==> src/rtl/dispatch_ctrl_pkg.sv <==
// Shared dispatch-stage types: sequencer states and processor exit status codes.
package sys_defs;

    typedef enum logic [1:0] {
        RUN   = 2'd0,
        DRAIN = 2'd1,
        DONE  = 2'd2
    } DISP_STATE;

    typedef enum logic [1:0] {
        EXIT_NONE    = 2'd0,
        EXIT_HALT    = 2'd1,
        EXIT_ILLEGAL = 2'd2
    } EXIT_STATUS;

    // Illegal outranks halt when a slot carries both flags.
    function automatic EXIT_STATUS exit_kind(input logic is_illegal);
        return is_illegal ? EXIT_ILLEGAL : EXIT_HALT;
    endfunction

endpackage

==> src/rtl/dispatch_ctrl_fit.sv <==
// Prefix-sum resource check: fit[i] is set when slots 0..i together fit in every
// free count. Halt/illegal slots only consume a ROB entry.
module dispatch_fit #(
    parameter int WIDTH = 2,
    parameter int CNT_W = 6
) (
    input  logic [WIDTH-1:0] slot_valid,
    input  logic [WIDTH-1:0] slot_halt,
    input  logic [WIDTH-1:0] slot_illegal,
    input  logic [WIDTH-1:0] slot_is_store,
    input  logic [WIDTH-1:0] slot_dest_nz,
    input  logic [CNT_W-1:0] rob_free,
    input  logic [CNT_W-1:0] rs_free,
    input  logic [CNT_W-1:0] fl_free,
    input  logic [CNT_W-1:0] sq_free,
    output logic [WIDTH-1:0] fit
);

    // Wide enough that WIDTH accumulated needs can never wrap.
    localparam int SUM_W = CNT_W + $clog2(WIDTH) + 1;

    logic [WIDTH-1:0][SUM_W-1:0] rob_sum;
    logic [WIDTH-1:0][SUM_W-1:0] rs_sum;
    logic [WIDTH-1:0][SUM_W-1:0] fl_sum;
    logic [WIDTH-1:0][SUM_W-1:0] sq_sum;

    generate
        for (genvar gi = 0; gi < WIDTH; gi++) begin : g_slot
            logic             blocker;
            logic [SUM_W-1:0] rob_need;
            logic [SUM_W-1:0] rs_need;
            logic [SUM_W-1:0] fl_need;
            logic [SUM_W-1:0] sq_need;

            assign blocker  = slot_halt[gi] | slot_illegal[gi];
            assign rob_need = SUM_W'(slot_valid[gi]);
            assign rs_need  = SUM_W'(slot_valid[gi] & ~blocker);
            assign fl_need  = SUM_W'(slot_valid[gi] & ~blocker & slot_dest_nz[gi]);
            assign sq_need  = SUM_W'(slot_valid[gi] & ~blocker & slot_is_store[gi]);

            if (gi == 0) begin : g_first
                assign rob_sum[gi] = rob_need;
                assign rs_sum[gi]  = rs_need;
                assign fl_sum[gi]  = fl_need;
                assign sq_sum[gi]  = sq_need;
            end else begin : g_rest
                assign rob_sum[gi] = rob_sum[gi-1] + rob_need;
                assign rs_sum[gi]  = rs_sum[gi-1]  + rs_need;
                assign fl_sum[gi]  = fl_sum[gi-1]  + fl_need;
                assign sq_sum[gi]  = sq_sum[gi-1]  + sq_need;
            end

            assign fit[gi] = (rob_sum[gi] <= SUM_W'(rob_free)) &&
                             (rs_sum[gi]  <= SUM_W'(rs_free))  &&
                             (fl_sum[gi]  <= SUM_W'(fl_free))  &&
                             (sq_sum[gi]  <= SUM_W'(sq_free));
        end
    endgenerate

endmodule

==> src/rtl/dispatch_ctrl.sv <==
// Dispatch-stage sequencer: in-order prefix dispatch against backend resources,
// halt/illegal drain handling, exit status and stall-cycle performance counter.
module dispatch_ctrl
    import sys_defs::*;
#(
    parameter int WIDTH  = 2,
    parameter int CNT_W  = 6,
    parameter int PERF_W = 32
) (
    input  logic                         clock,
    input  logic                         reset,
    input  logic [WIDTH-1:0]             slot_valid,
    input  logic [WIDTH-1:0]             slot_halt,
    input  logic [WIDTH-1:0]             slot_illegal,
    input  logic [WIDTH-1:0]             slot_is_store,
    input  logic [WIDTH-1:0]             slot_dest_nz,
    input  logic [CNT_W-1:0]             rob_free,
    input  logic [CNT_W-1:0]             rs_free,
    input  logic [CNT_W-1:0]             fl_free,
    input  logic [CNT_W-1:0]             sq_free,
    input  logic                         squash,
    input  logic                         retire_halt,
    output logic [WIDTH-1:0]             dispatch_mask,
    output logic [$clog2(WIDTH+1)-1:0]   dispatch_cnt,
    output logic                         stall,
    output logic [1:0]                   exit_status,
    output logic                         done,
    output logic [PERF_W-1:0]            stall_cycles
);

    localparam int CNT_OUT_W = $clog2(WIDTH + 1);

    DISP_STATE  state_reg;
    EXIT_STATUS pend_kind_reg;

    logic [WIDTH-1:0] fit;
    logic [WIDTH-1:0] blocker;
    logic             dispatch_open;
    logic             hit_blocker;
    logic             hit_illegal;

    dispatch_fit #(
        .WIDTH (WIDTH),
        .CNT_W (CNT_W)
    ) u_fit (
        .slot_valid    (slot_valid),
        .slot_halt     (slot_halt),
        .slot_illegal  (slot_illegal),
        .slot_is_store (slot_is_store),
        .slot_dest_nz  (slot_dest_nz),
        .rob_free      (rob_free),
        .rs_free       (rs_free),
        .fl_free       (fl_free),
        .sq_free       (sq_free),
        .fit           (fit)
    );

    assign blocker       = slot_halt | slot_illegal;
    assign dispatch_open = (state_reg == RUN) && !squash;

    // The prefix closes at the first slot that fails to dispatch or that is itself a blocker.
    always_comb begin
        logic open;
        open          = dispatch_open;
        dispatch_mask = '0;
        for (int i = 0; i < WIDTH; i++) begin
            if (open && slot_valid[i] && fit[i]) begin
                dispatch_mask[i] = 1'b1;
            end else begin
                open = 1'b0;
            end
            if (blocker[i]) begin
                open = 1'b0;
            end
        end
    end

    always_comb begin
        dispatch_cnt = '0;
        for (int i = 0; i < WIDTH; i++) begin
            dispatch_cnt = dispatch_cnt + CNT_OUT_W'(dispatch_mask[i]);
        end
    end

    assign hit_blocker = |(dispatch_mask & blocker);
    assign hit_illegal = |(dispatch_mask & slot_illegal);
    assign stall       = dispatch_open && slot_valid[0] && !dispatch_mask[0];

    always_ff @(posedge clock or posedge reset) begin
        if (reset) begin
            state_reg     <= RUN;
            pend_kind_reg <= EXIT_NONE;
            exit_status   <= EXIT_NONE;
            done          <= 1'b0;
        end else begin
            case (state_reg)
                RUN: begin
                    if (hit_blocker) begin
                        state_reg     <= DRAIN;
                        pend_kind_reg <= exit_kind(hit_illegal);
                    end
                end
                DRAIN: begin
                    // A retiring halt is architecturally committed, so it beats a same-cycle squash.
                    if (retire_halt) begin
                        state_reg   <= DONE;
                        exit_status <= pend_kind_reg;
                        done        <= 1'b1;
                    end else if (squash) begin
                        state_reg     <= RUN;
                        pend_kind_reg <= EXIT_NONE;
                    end
                end
                DONE: begin
                    state_reg <= DONE;
                end
                default: begin
                    state_reg <= RUN;
                end
            endcase
        end
    end

    always_ff @(posedge clock or posedge reset) begin
        if (reset) begin
            stall_cycles <= '0;
        end else if (stall && (stall_cycles != {PERF_W{1'b1}})) begin
            stall_cycles <= stall_cycles + 1'b1;
        end
    end

endmodule

==> config.mk <==
export PLATFORM = asap7
export DESIGN_NAME = dispatch_ctrl
export DESIGN_NICKNAME = d
export VERILOG_FILES = /design/src/rtl/dispatch_ctrl_pkg.sv /design/src/rtl/dispatch_ctrl_fit.sv /design/src/rtl/dispatch_ctrl.sv
export SDC_FILE = /design/constraint.sdc
export NUM_CORES = 1
export LEC_CHECK = 0
export ABC_AREA = 1
export BUFFER_PORTS_ARGS = -buffer_cell BUFx2_ASAP7_75t_R
export CAP_MARGIN = 5
export CORE_ASPECT_RATIO = 0.8
export CORE_UTILIZATION = 24
export CORNER = TC
export DETAILED_ROUTE_END_ITERATION = 10
export PLACE_DENSITY = 0.4
export SYNTH_ARGS = -nofsm -noshare
export SYNTH_HDL_FRONTEND = slang
export SYNTH_SLANG_ARGS = --single-unit
==> constraint.sdc <==
# times in ps, capacitances in fF
create_clock -name clock -period 360 [get_ports clock]
set_input_delay 72 -clock clock [delete_from_list [all_inputs] [get_ports clock]]
set_output_delay 72 -clock clock [all_outputs]
set_load 0.5 [all_outputs]
# After elaboration in Yosys (flattened, before gate mapping)
# Index checks and enable logic that the tools add are counted.
[op_classes]
add_sub_neg = 6
n_mul = 0
div = 0
magnitude_cmp = 8
eq_ne = 7
n_shift = 0
muxes = 12
bitwise = 13
reduce_logical = 22
[op_table]
columns = ["operator", "n"]
rows = [
  ["8-bit by 6-bit <= comparator with 1-bit output", 7],
  ["32-bit by 1-bit adder with 32-bit output (second input constant)", 1],
  ["8-bit by 1-bit bitwise AND with 8-bit output", 4],
  ["32-bit inequality test (second input constant)", 1],
  ["8-bit adder", 3],
  ["1-bit by 8-bit bitwise AND with 8-bit output", 2],
  ["1-bit inverter with 8-bit output", 2],
  ["1-bit logical AND", 13],
  ["2-bit 2-to-1 mux", 6],
  ["1-bit by 6-bit <= comparator with 1-bit output", 1],
  ["2-bit inequality test (second input constant)", 3],
  ["2-bit case mux with 3 select lines", 1],
  ["1-bit by 1-bit adder with 2-bit output", 2],
  ["2-bit bitwise AND", 2],
  ["1-bit 2-to-1 mux", 4],
  ["2-bit case mux with 2 select lines", 1],
  ["2-bit AND reduction", 2],
  ["4-bit AND reduction", 1],
  ["2-bit OR reduction", 2],
  ["3-bit inequality test (second input constant)", 1],
  ["2-bit by 1-bit equality test with 1-bit output (second input constant)", 1],
  ["2-bit equality test (second input constant)", 1],
  ["1-bit zero test", 2],
  ["2-bit zero test", 1],
  ["3 further kinds", 4],
]
[word_totals]
register_bits = 39
latch_bits = 0
mem_bits_rw = 0
rom_bits = 0
in_bits = 38
out_inout_bits = 40
word_cells = 73
n_memories = 0

# Longest topological paths before layout
# Gate-level depths: netlist of the first run.
[depth]
depth_word = 18
mapped_depth = 11
ltp_nobuf = 10

# Modules after synthesis
# Synthesis of the first run repeated with hierarchy kept, for this count alone.
[unflattened]
cells_unflattened = 392
hier_area_um2 = 47.414
[modules_own_cells]
columns = ["module", "instances", "cells_each", "area_per_inst_um2", "seq_area_each_um2"]
rows = [
  ["dispatch_ctrl", 1, 335, 41.786, 14.784],
  ["dispatch_fit", 1, 57, 5.628, 0.000],
]

# Worst setup path before layout of the first run
# Ideal clock, no wire load.
[synth_path]
path_kind = "input port to flip-flop"
from = "input slot_valid[0]"
to = "register stall_cycles[12]"
setup_ps = 28.6
arrival_time_ps = 323.3
required_time_ps = 331.4
setup_slack_ps = 8.0
stages = 11
n_path_buf = 2
cell_sequence = "BUFx3 > NAND2x1 > NOR2x1 > OAI21x1 > NOR2x1 > NAND2x1 > NAND2x2 > AOI21x1 > BUFx3 > NAND2x1 > OAI21x1"
[synth_via]
elab_chain_len = 10
word_cells_on_any_way = 16
[synth_lines]
columns = ["item", "line", "text"]
rows = [
  ["start, declared", "dispatch_ctrl.sv:12", "input logic [WIDTH-1:0] slot_valid,"],
  ["1-bit by 8-bit bitwise AND with 8-bit output", "dispatch_ctrl_fit.sv:37, dispatch_ctrl_fit.sv:38, dispatch_ctrl_fit.sv:39", ""],
  ["8-bit by 1-bit bitwise AND with 8-bit output or 8-bit by 6-bit <= comparator with 1-bit output (tied branches)", "dispatch_ctrl_fit.sv:38, dispatch_ctrl_fit.sv:54", ""],
  ["8-bit by 6-bit <= comparator with 1-bit output or 1-bit logical AND (tied branches)", "dispatch_ctrl_fit.sv:55, dispatch_ctrl_fit.sv:53", ""],
  ["1-bit logical AND", "dispatch_ctrl_fit.sv:54", "(rs_sum[gi] <= SUM_W'(rs_free)) &&"],
  ["1-bit logical AND", "dispatch_ctrl_fit.sv:55", "(fl_sum[gi] <= SUM_W'(fl_free)) &&"],
  ["1-bit logical AND", "dispatch_ctrl.sv:67", "if (open && slot_valid[i] && fit[i]) begin"],
  ["1-bit 2-to-1 mux", "dispatch_ctrl.sv:67", ""],
  ["1-bit zero test", "dispatch_ctrl.sv:87", "assign stall = dispatch_open && slot_valid[0] && !dispatch_mask[0];"],
  ["1-bit logical AND *", "dispatch_ctrl.sv:87", ""],
  ["1-bit logical AND *", "dispatch_ctrl.sv:127", "end else if (stall && (stall_cycles != {PERF_W{1'b1}})) begin"],
  ["end signal, assigned", "dispatch_ctrl.sv:128", "stall_cycles <= stall_cycles + 1'b1;"],
  ["end, declared", "dispatch_ctrl.sv:28", "output logic [PERF_W-1:0] stall_cycles"],
]
# Mark *: on every way between the ends. The rest lies on a longest branch, timed or not.
# A chain may end at the register's enable or synchronous reset.

# Worst setup path in the final report of the first run
[layout_path]
from = "register state_reg[1]"
to = "output dispatch_cnt[0]"
[layout_via]
elab_chain_len = 10
word_cells_on_any_way = 11
[layout_lines]
columns = ["item", "line", "text"]
rows = [
  ["start, declared", "dispatch_ctrl.sv:33", "DISP_STATE state_reg;"],
  ["start signal, assigned", "dispatch_ctrl.sv:91", "state_reg <= RUN;"],
  ["start signal, assigned", "dispatch_ctrl.sv:99", "state_reg <= DRAIN;"],
  ["start signal, assigned", "dispatch_ctrl.sv:106", "state_reg <= DONE;"],
  ["2-bit zero test *", "dispatch_ctrl.sv:59", "assign dispatch_open = (state_reg == RUN) && !squash;"],
  ["1-bit logical AND *", "dispatch_ctrl.sv:59", ""],
  ["1-bit logical AND (2 in series)", "dispatch_ctrl.sv:67", ""],
  ["1-bit 2-to-1 mux", "dispatch_ctrl.sv:67", ""],
  ["1-bit 2-to-1 mux", "dispatch_ctrl.sv:72", "if (blocker[i]) begin"],
  ["1-bit logical AND (2 in series)", "dispatch_ctrl.sv:67", ""],
  ["1-bit 2-to-1 mux", "dispatch_ctrl.sv:67", ""],
  ["1-bit by 1-bit adder with 2-bit output *", "dispatch_ctrl.sv:81", "dispatch_cnt = dispatch_cnt + CNT_OUT_W'(dispatch_mask[i]);"],
  ["end, declared", "dispatch_ctrl.sv:24", "output logic [$clog2(WIDTH+1)-1:0] dispatch_cnt,"],
]
# Marked as above.

==> results of run 1 <==
==> timing repair <==
item	in CTS	in global routing
pin swaps	7	3
cloned	0	2
endpoints found under the setup margin	5	28
hold endpoints to repair	0	0
setup buffers	4	10
resized for setup	5	8
==> layout make-up <==
cell class | count | area [um2]
clock buffer | 8 | 0.8602
inverter | 61 | 2.770
multi-input combinational | 225 | 25.49
fill | 934 | 121.6
tap | 88 | 2.566
sequential | 39 | 14.78
timing repair buffer | 115 | 9.258
tie | 39 | 1.706
==> cell families after synthesis <==
kind of cell           share of synthesized area
other                                  0.0009990
AND/OR/NAND/NOR                           0.3130
XOR/XNOR                                  0.1139
flip-flops                                0.3377
AO/OA/AOI/OAI                             0.1552
buffers and inverters                    0.07925
==> layout by cell type, fill, tap and decap left out, types with 3 or more instances in the layout <==
| cell type | Yosys | routed |
|---|---|---|
| NAND2x1 | 53 | 53 |
| BUFx4 | 0 | 6 |
| BUFx3 | 5 | 36 |
| NAND3x1 | 12 | 12 |
| OAI21x1 | 46 | 46 |
| NOR3x1 | 3 | 3 |
| NOR2x2 | 3 | 3 |
| AND2x2 | 3 | 3 |
| OR3x1 | 5 | 5 |
| XOR2x2 | 30 | 30 |
| DFFASRHQNx1 | 39 | 39 |
| OR4x1 | 4 | 4 |
| AND3x1 | 7 | 7 |
| AND4x1 | 3 | 3 |
| TIEHIx1 | 1 | 39 |
| INVx2 | 5 | 7 |
| AOI21x1 | 6 | 6 |
| AO21x1 | 5 | 5 |
| INVx1 | 56 | 54 |
| BUFx2 | 2 | 76 |
| NOR2x1 | 38 | 38 |
==> worst paths after layout <==
path / start / endpoint / slack [ps] / cells after the start
hold / removal: retire_halt / state_reg[0] / 39 / 3
max in group asynchronous: reset / stall_cycles[19] / 269 / 3
setup / recovery: state_reg[1] / dispatch_cnt[0] / 7 / 8
hold reg to reg: done / done / 56 / 1
min in group asynchronous: reset / done / 50 / 3
setup reg to reg: stall_cycles[12] / stall_cycles[15] / 18 / 10
==> layer usage <==
metal	wire, um	track usage
M2	428	0.1138
M3	415	0.08586
M4	46	0.01566
M5	52	0.01702
M6	0	0
M7	0	0
==> power groups by stage <==
stage / Sequential [mW] / Clock [mW] / Combinational [mW]
floorplan: 0.247 / 0 / 0.250
global placement: 0.241 / 0 / 0.370
detailed placement: 0.241 / 0 / 0.372
CTS: 0.238 / 0.0893 / 0.376
global route: 0.242 / 0.0937 / 0.409
finish: 0.237 / 0.0857 / 0.384
==> worst max-delay path: stages, from the launching register on <==
cell and delay (ps):
DFFASRHQNx1 65, NAND2x1 28, NOR2x1 21, OAI21x1 12
NOR2x1 18, NAND2x1 23, BUFx3 26, NOR2x1 12
BUFx3 19
==> through the flow <==
step                      TNS, ps  instance area, um2  power, mW
final                           0               57.43     0.7063
after global routing       -22.30               57.43     0.7449
after CTS                 -0.7679               56.19     0.7032
after detailed placement        0               54.88     0.6129
after global placement          0               54.88     0.6113
after floorplan                 0               45.45     0.4979
==> summary.txt, run 1 <==
Pwr
  – Part of the total power dissipated in the clock network: 0.121
  – Power per unit of standard cell area: 12300 mW/mm2
  – Internal power component: roughly 0.42 mW
  – Net switching power figure: 0.2829 mW
  – Register share of total power: 0.335
  – Combinational Power Share: 0.543
  – Worst supply voltage drop on vdd: 2.601 mV
  – Static leakage: 43.97 nW
  – Proportion of total power due to net switching: 0.4006

Finish
  – Flip-flop count of the largest register after layout: 32
  – Number of antenna diodes: 0
  – Final standard cell utilization of the core: 0.3209
  – Most flop-heavy register: stall_cycles
  – Area growth from synthesis to final layout: 31.17%
  – Number of nets in the layout: roughly 520
  – Fraction of final layout cells with drive strength greater than 1: 0.3491
  – Final standard cell count with taps included and fillers excluded: roughly 580

Critical path
  – Crit. End Element: output port
  – CP Class: register to output port
  – Arrival time at the worst endpoint: about 280 ps
  – Kind of start point of the critical path: register
  – Maximum fanout count along the critical path: 3
  – Required time of the worst setup path: 288 ps

Run status
  – Result of the run: finished, final reports clean

Timing
  – Setup-violating endpoint count in the final report: 0
  – Clock Skews: 3.997 ps
  – Worst slew pin tran: 137.8 ps
  – Count of final max-slew check failures: 0
  – Slew Limit Headroom: 0.5694
  – Final hold violation count: 0
  – Fmax: 2832 MHz
  – Post-layout min period: 353.1 ps
  – Worst hold-check slack: 39.04 ps
  – Min setup slack post-route: 6.858 ps
  – RSZ-0062 raised after global routing: true
  – Post-route fraction of the period consumed by the critical path: 0.9809

Route
  – Average detailed-routed wire length per instance: around 1.6 um
  – Detailed-route via count: 3215
  – Post-detailed-route count of antenna-violating nets: 0
  – Post-route DRC: 0
  – Via-per-instance ratio: 5.591
  – Iteration-0 DRC count of the detailed router: 37
  – Wire length reported by the detailed router: 943 um
  – Initial DRT Pass Iterations: 2

Die
  – Height of the die: between 10 and 15 um
  – Site row count: 44
  – Core outline area: ~180 um2
  – Total die area: 240.8 um2
  – Starting density of the core: 0.2446
  – Die extent in x: between 15 and 20 um
  – Io pins: 78

Place
  – Place WS: 4.785 ps
  – Routability congestion estimate from global placement: 0.5341
  – Number of port buffers: 77
  – Number of placed instances, taps included: 551
  – Final HPWL DP: 740.2 um

Synthesis
  – Synth async-reset ratio: 1.000
  – Synthesized area per cell: 0.1311 um2
  – Most frequent cells after synthesis: INVx1 (56), NAND2x1 (53), OAI21x1 (46)
  – Gate count after technology mapping: about 330
  – Seq/Total Area, Yosys: 0.3377
  – Synth Register Bits: 39
  – Area fraction of the dominant cell type after synthesis: 0.3377
  – Cell area after synthesis: around 44 um2
  – Cell with the most instances after synthesis: INVx1
  – Cell type contributing the most total cell area after synthesis: DFFASRHQNx1
  – Number of warnings reported in the yosys synthesis log: 1
  – Top area cells in the synthesized netlist: DFFASRHQNx1 (34%), OAI21x1 (12%), XOR2x2 (11%), NAND2x1 (11%), NOR2x1 (7.6%)
  – Prevailing post-synth register cell: DFFASRHQNx1
  – Library cells used by synthesis: 26

Clocking
  – Clock latency reported for the late side of the worst-skew pair: 57 ps
  – Clock Pin Slew Worst Setup and Hold Paths: 22 ps
  – Clock tree from TritonCTS: built
  – H-Tree Depth: 2
  – CTS max path bufs: 2
  – Number of buffers inserted during clock tree synthesis: 5
  – Cts-stage hold buffer count: 0
  – Clock sink count: 39
  – Root buffer cell: BUFx4

GRT
  – Global-route wire length before repair: 1482 um
  – GR Overflow Total: 0
  – Vias in the first global route: 3167
  – Pin count of the biggest net entering global routing: 40
  – Gr usage total: 0.04742

Flow run
  – Max-cap violations: 0

Hold path
  – Hold Path Class: primary input to register
No activity file was read; power rests on OpenSTA's default activity.
==> inputs of run 2 (changes only) <==
Settings changed: CORE_UTILIZATION 24 to 40, PLACE_DENSITY 0.4 to 0.59.
==> run 2 against run 1 <==
Register-to-register slack got worse by 4 ps. Worst setup slack lost 1.0 ps. Flip-flop and latch count is the same. Clock-buffer cell count down 1. Combinational power fell by 6.8%. Fmax shrank 0.28%. Non-clock buffer count is 16 lower. Die area fell by 35%. Clock power increased by 2.5%. Hold slack improved by 0.45 ps. Global-route usage rose by 2.1 points. Utilization up 20 points.
==> summary.txt, run 2 (synthesis gave the netlist of run 1 again) <==
Run status
  – Result of the run: finished, final reports clean

Die
  – Site row count: 34
  – Height of the die: 11.36 um
  – Die extent in x: 13.70 um
  – Starting density of the core: 0.4089
  – Total die area: 155.6 um2
  – Core outline area: 107.1 um2
  – Io pins: 78

Critical path
  – Flop2flop setup slack: 15 ps
  – Largest delay contributor family on the critical path: simple AND/OR/NAND/NOR gates
  – CP Class: register to output port
  – Slowest library cell on the worst path: DFFASRHQNx1
  – Critical R2R Launch: stall_cycles[0]
  – Buffers plus inverters on the worst setup path: 1
  – Required time of the worst setup path: 288 ps
  – Slowest Stage Delay on Critical Path: between 60 and 70 ps
  – Crit. End Element: output port
  – Origin of the worst setup path: state_reg[1]
  – Maximum fanout count along the critical path: 4
  – Critical Path, Cell by Cell: NAND2x1 > NOR2x1 > OAI21x1 > NOR2x1 > NAND3x1 > NOR2x2 > NOR2x1 > BUFx3
  – Cell count of the worst reg-to-reg path: 10
  – Critical Path Most Common Cell: NOR2x1
  – End of the worst register-to-register path: stall_cycles[18]
  – Kind of start point of the critical path: register
  – Arrival time at the worst endpoint: 282 ps

Hold path
  – Worst min-delay path startpoint: retire_halt
  – Cell depth of the worst min-delay path: 3
  – Hold Path Class: primary input to register
  – Destination of the worst hold path: state_reg[0]

GRT
  – Pin count of the biggest net entering global routing: 44
  – Gr usage total: 0.06794
  – Vias in the first global route: 3124
  – Global-route wire length before repair: around 1400 um
  – GR Overflow Total: 0

Place
  – Place WS: 13.79 ps
  – Number of port buffers: 77
  – Routability congestion estimate from global placement: 0.5340
  – Instance area after placement: 53.63 um2
  – Final HPWL DP: 677.8 um
  – Number of placed instances, taps included: 522

Timing
  – Count of final max-slew check failures: 0
  – Slew Limit Headroom: 0.5573
  – Final hold violation count: 0
  – Clock Skews: 2.959 ps
  – Post-route fraction of the period consumed by the critical path: 0.9837
  – Setup-violating endpoint count in the final report: 0
  – Post-layout min period: 354.1 ps
  – RSZ-0062 raised after global routing: true
  – Min setup slack post-route: slightly below 6 ps
  – Worst slew pin tran: 141.7 ps
  – Fmax: 2824 MHz

Finish
  – Flip-flop count of the largest register after layout: 32
  – Number of nets in the layout: between 500 and 600
  – Final standard cell count with taps included and fillers excluded: roughly 540
  – Leading cell type in the layout, fill and taps excluded: BUFx2
  – Final standard cell utilization of the core: 0.5177
  – Most flop-heavy register: stall_cycles
  – Number of antenna diodes: 0
  – Area growth from synthesis to final layout: 26.61%
  – Fraction of final layout cells with drive strength greater than 1: 0.3255
  – Count of filler cells inserted in the layout: 628
  – Post-route cell area: 55.43 um2
  – Most frequent cells in the layout: BUFx2 (75), INVx1 (55), NAND2x1 (53), OAI21x1 (46)

Pwr
  – Static leakage: slightly above 40 nW
  – Power per unit of standard cell area: about 12000 mW/mm2
  – Worst supply voltage drop on vdd: 2.840 mV

Route
  – Via-per-instance ratio: 5.872
  – Post-detailed-route count of antenna-violating nets: 0
  – Iteration-0 DRC count of the detailed router: 42
  – Post-route DRC: 0
  – Detailed-route via count: 3159
  – Initial DRT Pass Iterations: 5
  – Wire length reported by the detailed router: ~840 um
  – Average detailed-routed wire length per instance: 1.567 um

Clocking
  – Root buffer cell: BUFx4
  – Clock tree from TritonCTS: built
  – Clock latency reported for the late side of the worst-skew pair: roughly 56 ps
  – Cts-stage hold buffer count: 0
  – Clock sink count: 39
  – Clock Pin Slew Worst Setup and Hold Paths: 23 ps
  – Number of buffers inserted during clock tree synthesis: 5
  – CTS max path bufs: 2
  – H-Tree Depth: 2

Flow run
  – Max-cap violations: 0
run 2: worst reg2reg max path: stages, from the launching register on:
cell,delay [ps]
DFFASRHQNx1,70
NOR2x1,27
AND2x4,28
NAND3x2,20
NOR2x2,21
NAND3x2,29
NOR2x1,26
AOI21x1,23
BUFx12,41
NAND2x1,32
OAI21x1,10
run 2: how the worst max path moves through the flow:
| stage | end | slack (ps) | cells past startpoint |
|---|---|---|---|
| global placement | dispatch_cnt[0] | 14 | 9 |
| floorplan | stall_cycles[12] | 8 | 11 |
| finish | dispatch_cnt[0] | 6 | 8 |
| CTS | dispatch_cnt[0] | 3 | 8 |
| global route | dispatch_cnt[0] | -9 | 8 |
| detailed placement | stall_cycles[0] | 14 | 10 |
run 2: repair_timing:
item	4_1_cts	5_1_grt
setup endpoints to repair	5	7
setup buffers	4	5
gates resized for setup	1	4
pin swaps	4	7
run 2: power breakdown:
part	switching (mW)	internal [mW]	total, mW
clock	0.0418	0.0460	0.0878
combinational	0.179	0.180	0.358
sequential	0.0559	0.188	0.244
total	0.276	0.414	0.690
run 2: final cells by class:
cell class,count,area [um2],share of cell area
tap,68,1.983,0.03577
multi-input combinational,225,25.54,0.4608
tie,39,1.706,0.03077
inverter,61,2.756,0.04971
timing repair buffer,99,7.771,0.1402
sequential,39,14.78,0.2667
clock buffer,7,0.8894,0.01604
run 2: per-stage QoR:
stage	power [mW]	setup TNS, ps	hold slack (ps)
2_1_floorplan	0.4979	0	53.90
3_3_place_gp	0.5950	0	55.90
3_5_place_dp	0.5975	0	56.30
4_1_cts	0.6917	0	36.85
5_1_grt	0.7218	-17.29	36.51
6_report	0.6902	0	39.48
run 2: per-layer routing:
| metal | GRT usage | wire (um) |
|---|---|---|
| M2 | 0.1598 | 371 |
| M5 | 0.01832 | 36 |
| M3 | 0.1273 | 379 |
| M6 | 0 | 0 |
| M4 | 0.02678 | 56 |
| M7 | 0 | 0 |
==> inputs of run 3 (changes only) <==
Settings changed: MAX_ROUTING_LAYER set to M5.
==> run 3 against run 2 <==
Combinational power rose by 4%. Final cell count rose by 1.1%. Utilization rose by 0.27 points. Clock-buffer cell count rose by 1. Hold slack barely moved. Clock power fell by 4.2%. Sequential share of layout area fell by 0.14 points. Die area did not move. Worst setup slack improved by 2.0 ps. Via count rose by 0.44%. Non-clock buffer count rose by 5. Largest cell class unchanged. Routed wire length rose by 0.47%.
==> summary.txt, run 3 (synthesis gave the netlist of run 1 again) <==
Clocking
  – Number of buffers inserted during clock tree synthesis: 5
  – CTS max path bufs: 2
  – Root buffer cell: BUFx4
  – Clock latency reported for the late side of the worst-skew pair: between 50 and 60 ps
  – H-Tree Depth: 2
  – Clock sink count: 39
  – Clock Pin Slew Worst Setup and Hold Paths: 22 ps
  – Clock tree from TritonCTS: built

Finish
  – Final standard cell count with taps included and fillers excluded: 544
  – Number of nets in the layout: 513
  – Number of antenna diodes: 0
  – Area growth from synthesis to final layout: 27.27%
  – Fraction of final layout cells with drive strength greater than 1: 0.3319
  – Count of filler cells inserted in the layout: approximately 640
  – Most frequent cells in the layout: BUFx2 (78), INVx1 (56), NAND2x1 (53), OAI21x1 (46)
  – Final standard cell utilization of the core: 0.5204
  – Most flop-heavy register: stall_cycles
  – Flip-flop count of the largest register after layout: 32
  – Leading cell type in the layout, fill and taps excluded: BUFx2
  – Post-route cell area: 55.72 um2

Timing
  – Clock Skews: 3.296 ps
  – RSZ-0062 raised after global routing: true
  – Post-route fraction of the period consumed by the critical path: 0.9781
  – Final-layout setup total negative slack: 0 ps
  – Slew Limit Headroom: 0.5988
  – Worst slew pin tran: 128.4 ps
  – Fmax: 2840 MHz
  – Count of final max-slew check failures: 0
  – Setup-violating endpoint count in the final report: 0
  – Post-layout min period: around 350 ps
  – Final hold violation count: 0

GRT
  – Gr usage total: 0.09003
  – Vias in the first global route: 3176
  – M3 capacity usage during global routing: 0.1287
  – Highest-utilization routing layer at the global route stage: M2
  – M2 Resource Use GR: 0.1643
  – Global-route wire length before repair: about 1400 um
  – M4 Usage GRT: 0.02528
  – Pin count of the biggest net entering global routing: 44
  – GR Overflow Total: 0

Flow run
  – Max-cap violations: 0

Run status
  – Result of the run: finished, final reports clean

Die
  – Core outline area: 107.1 um2
  – Height of the die: 11.36 um
  – Total die area: roughly 160 um2
  – Io pins: 78
  – Die extent in x: 13.70 um
  – Starting density of the core: 0.4089
  – Site row count: 34

Pwr
  – Part of the total power dissipated in the clock network: 0.121
  – Worst supply voltage drop on vdd: 3.010 mV
  – Static leakage: 41.53 nW
  – Net switching power figure: 0.2796 mW
  – Internal power component: ~0.42 mW
  – Power per unit of standard cell area: 12510 mW/mm2
  – Register share of total power: 0.347
  – Proportion of total power due to net switching: 0.4009
  – Combinational Power Share: 0.532

Critical path
  – Maximum fanout count along the critical path: 5
  – Critical Path Most Common Cell: NOR2x1
  – Slowest Stage Delay on Critical Path: 66 ps
  – Crit. End Element: output port
  – Arrival time at the worst endpoint: between 200 and 300 ps
  – Kind of start point of the critical path: register
  – CP Class: register to output port
  – Slowest library cell on the worst path: DFFASRHQNx1
  – Required time of the worst setup path: 288 ps
  – Critical Path, Cell by Cell: NAND2x1 > NOR2x1 > OAI21x1 > NOR2x1 > NAND3x1 > NOR2x2 > NOR2x1 > BUFx3
  – Largest delay contributor family on the critical path: simple AND/OR/NAND/NOR gates
  – Buffers plus inverters on the worst setup path: 1

Route
  – Average detailed-routed wire length per instance: between 1.5 and 2 um
  – Detailed-route via count: 3173
  – Initial DRT Pass Iterations: 3
  – Iteration-0 DRC count of the detailed router: 47
  – Post-detailed-route count of antenna-violating nets: 0
  – Wire length reported by the detailed router: 847 um
  – Post-route DRC: 0
  – Via-per-instance ratio: just under 6

Place
  – Instance area after placement: around 54 um2
  – Routability congestion estimate from global placement: 0.5571
  – Number of port buffers: between 70 and 80
  – Final HPWL DP: 670.9 um
  – Number of placed instances, taps included: ~520

Hold path
  – Hold Path Class: primary input to register
-- run 3: cell count changes in the layout (fill, tap and decap cells not counted) --
| cell | delta |
|---|---|
| BUFx3 | +5 |
| BUFx2 | +3 |
| BUFx10 | +1 |
| BUFx12 | -1 |
| BUFx6f | -1 |
| BUFx8 | -1 |
| INVx1 | +1 |
| INVx2 | -1 |
-- run 3: worst reg2reg max path: cells and delay by family (launching register included) --
kind	cells	stage delay (ps)
buffers and inverters	2	61
AOI/OAI and AO/OA	2	32
DFF	1	74
and+or+nand+nor	6	169
-- run 3: final cells by class --
type,count,area (um2),area share
clock buffer,8,0.8602,0.01544
inverter,61,2.741,0.04919
multi-input combinational,225,25.54,0.4584
sequential,39,14.78,0.2653
tap,68,1.983,0.03558
tie,39,1.706,0.03061
timing repair buffer,104,8.106,0.1455
-- run 3: what timing repair did --
item,CTS,global route
setup buffers,4,10
setup endpoints to repair,5,15
hold buffers,0,0
resized for setup,1,1
pin swaps,4,6
-- run 3: power groups by stage --
stage / logic [mW] / clock network, mW / registers, mW
floorplan: 0.250 / 0 / 0.247
global placement: 0.346 / 0 / 0.249
detailed placement: 0.348 / 0 / 0.249
CTS: 0.357 / 0.0863 / 0.245
global route: 0.393 / 0.0899 / 0.247
finish: 0.371 / 0.0841 / 0.242
-- run 3: per-layer routing --
layer  wire length [um]  vias to the layer above
M7                    0                        -
M6                    0                        0
M5                   43                        0
M4                   59                       55
M3                  376                      148
M2                  367                     1696
M1                    -                     1274
-- run 3: metrics by stage --
stage	setup slack (ps)	power (mW)	hold WS (ps)
after global placement	13.88	0.5949	55.97
after CTS	1.510	0.6878	37.64
final	7.893	0.6973	39.45
after detailed placement	15.04	0.5978	56.38
after floorplan	8.014	0.4979	53.90
after global routing	-4.420	0.7295	38.31
-- run 3: worst paths after layout --
kind,from,to,slack (ps),cells past startpoint
min in group asynchronous,reset,exit_status[1],51,3
worst max-delay path,state_reg[1],dispatch_cnt[0],8,8
worst max register to register,stall_cycles[12],stall_cycles[18],19,10
max in group asynchronous,reset,stall_cycles[23],273,3
worst min-delay path,retire_halt,state_reg[0],39,3
worst min register to register,done,done,55,1
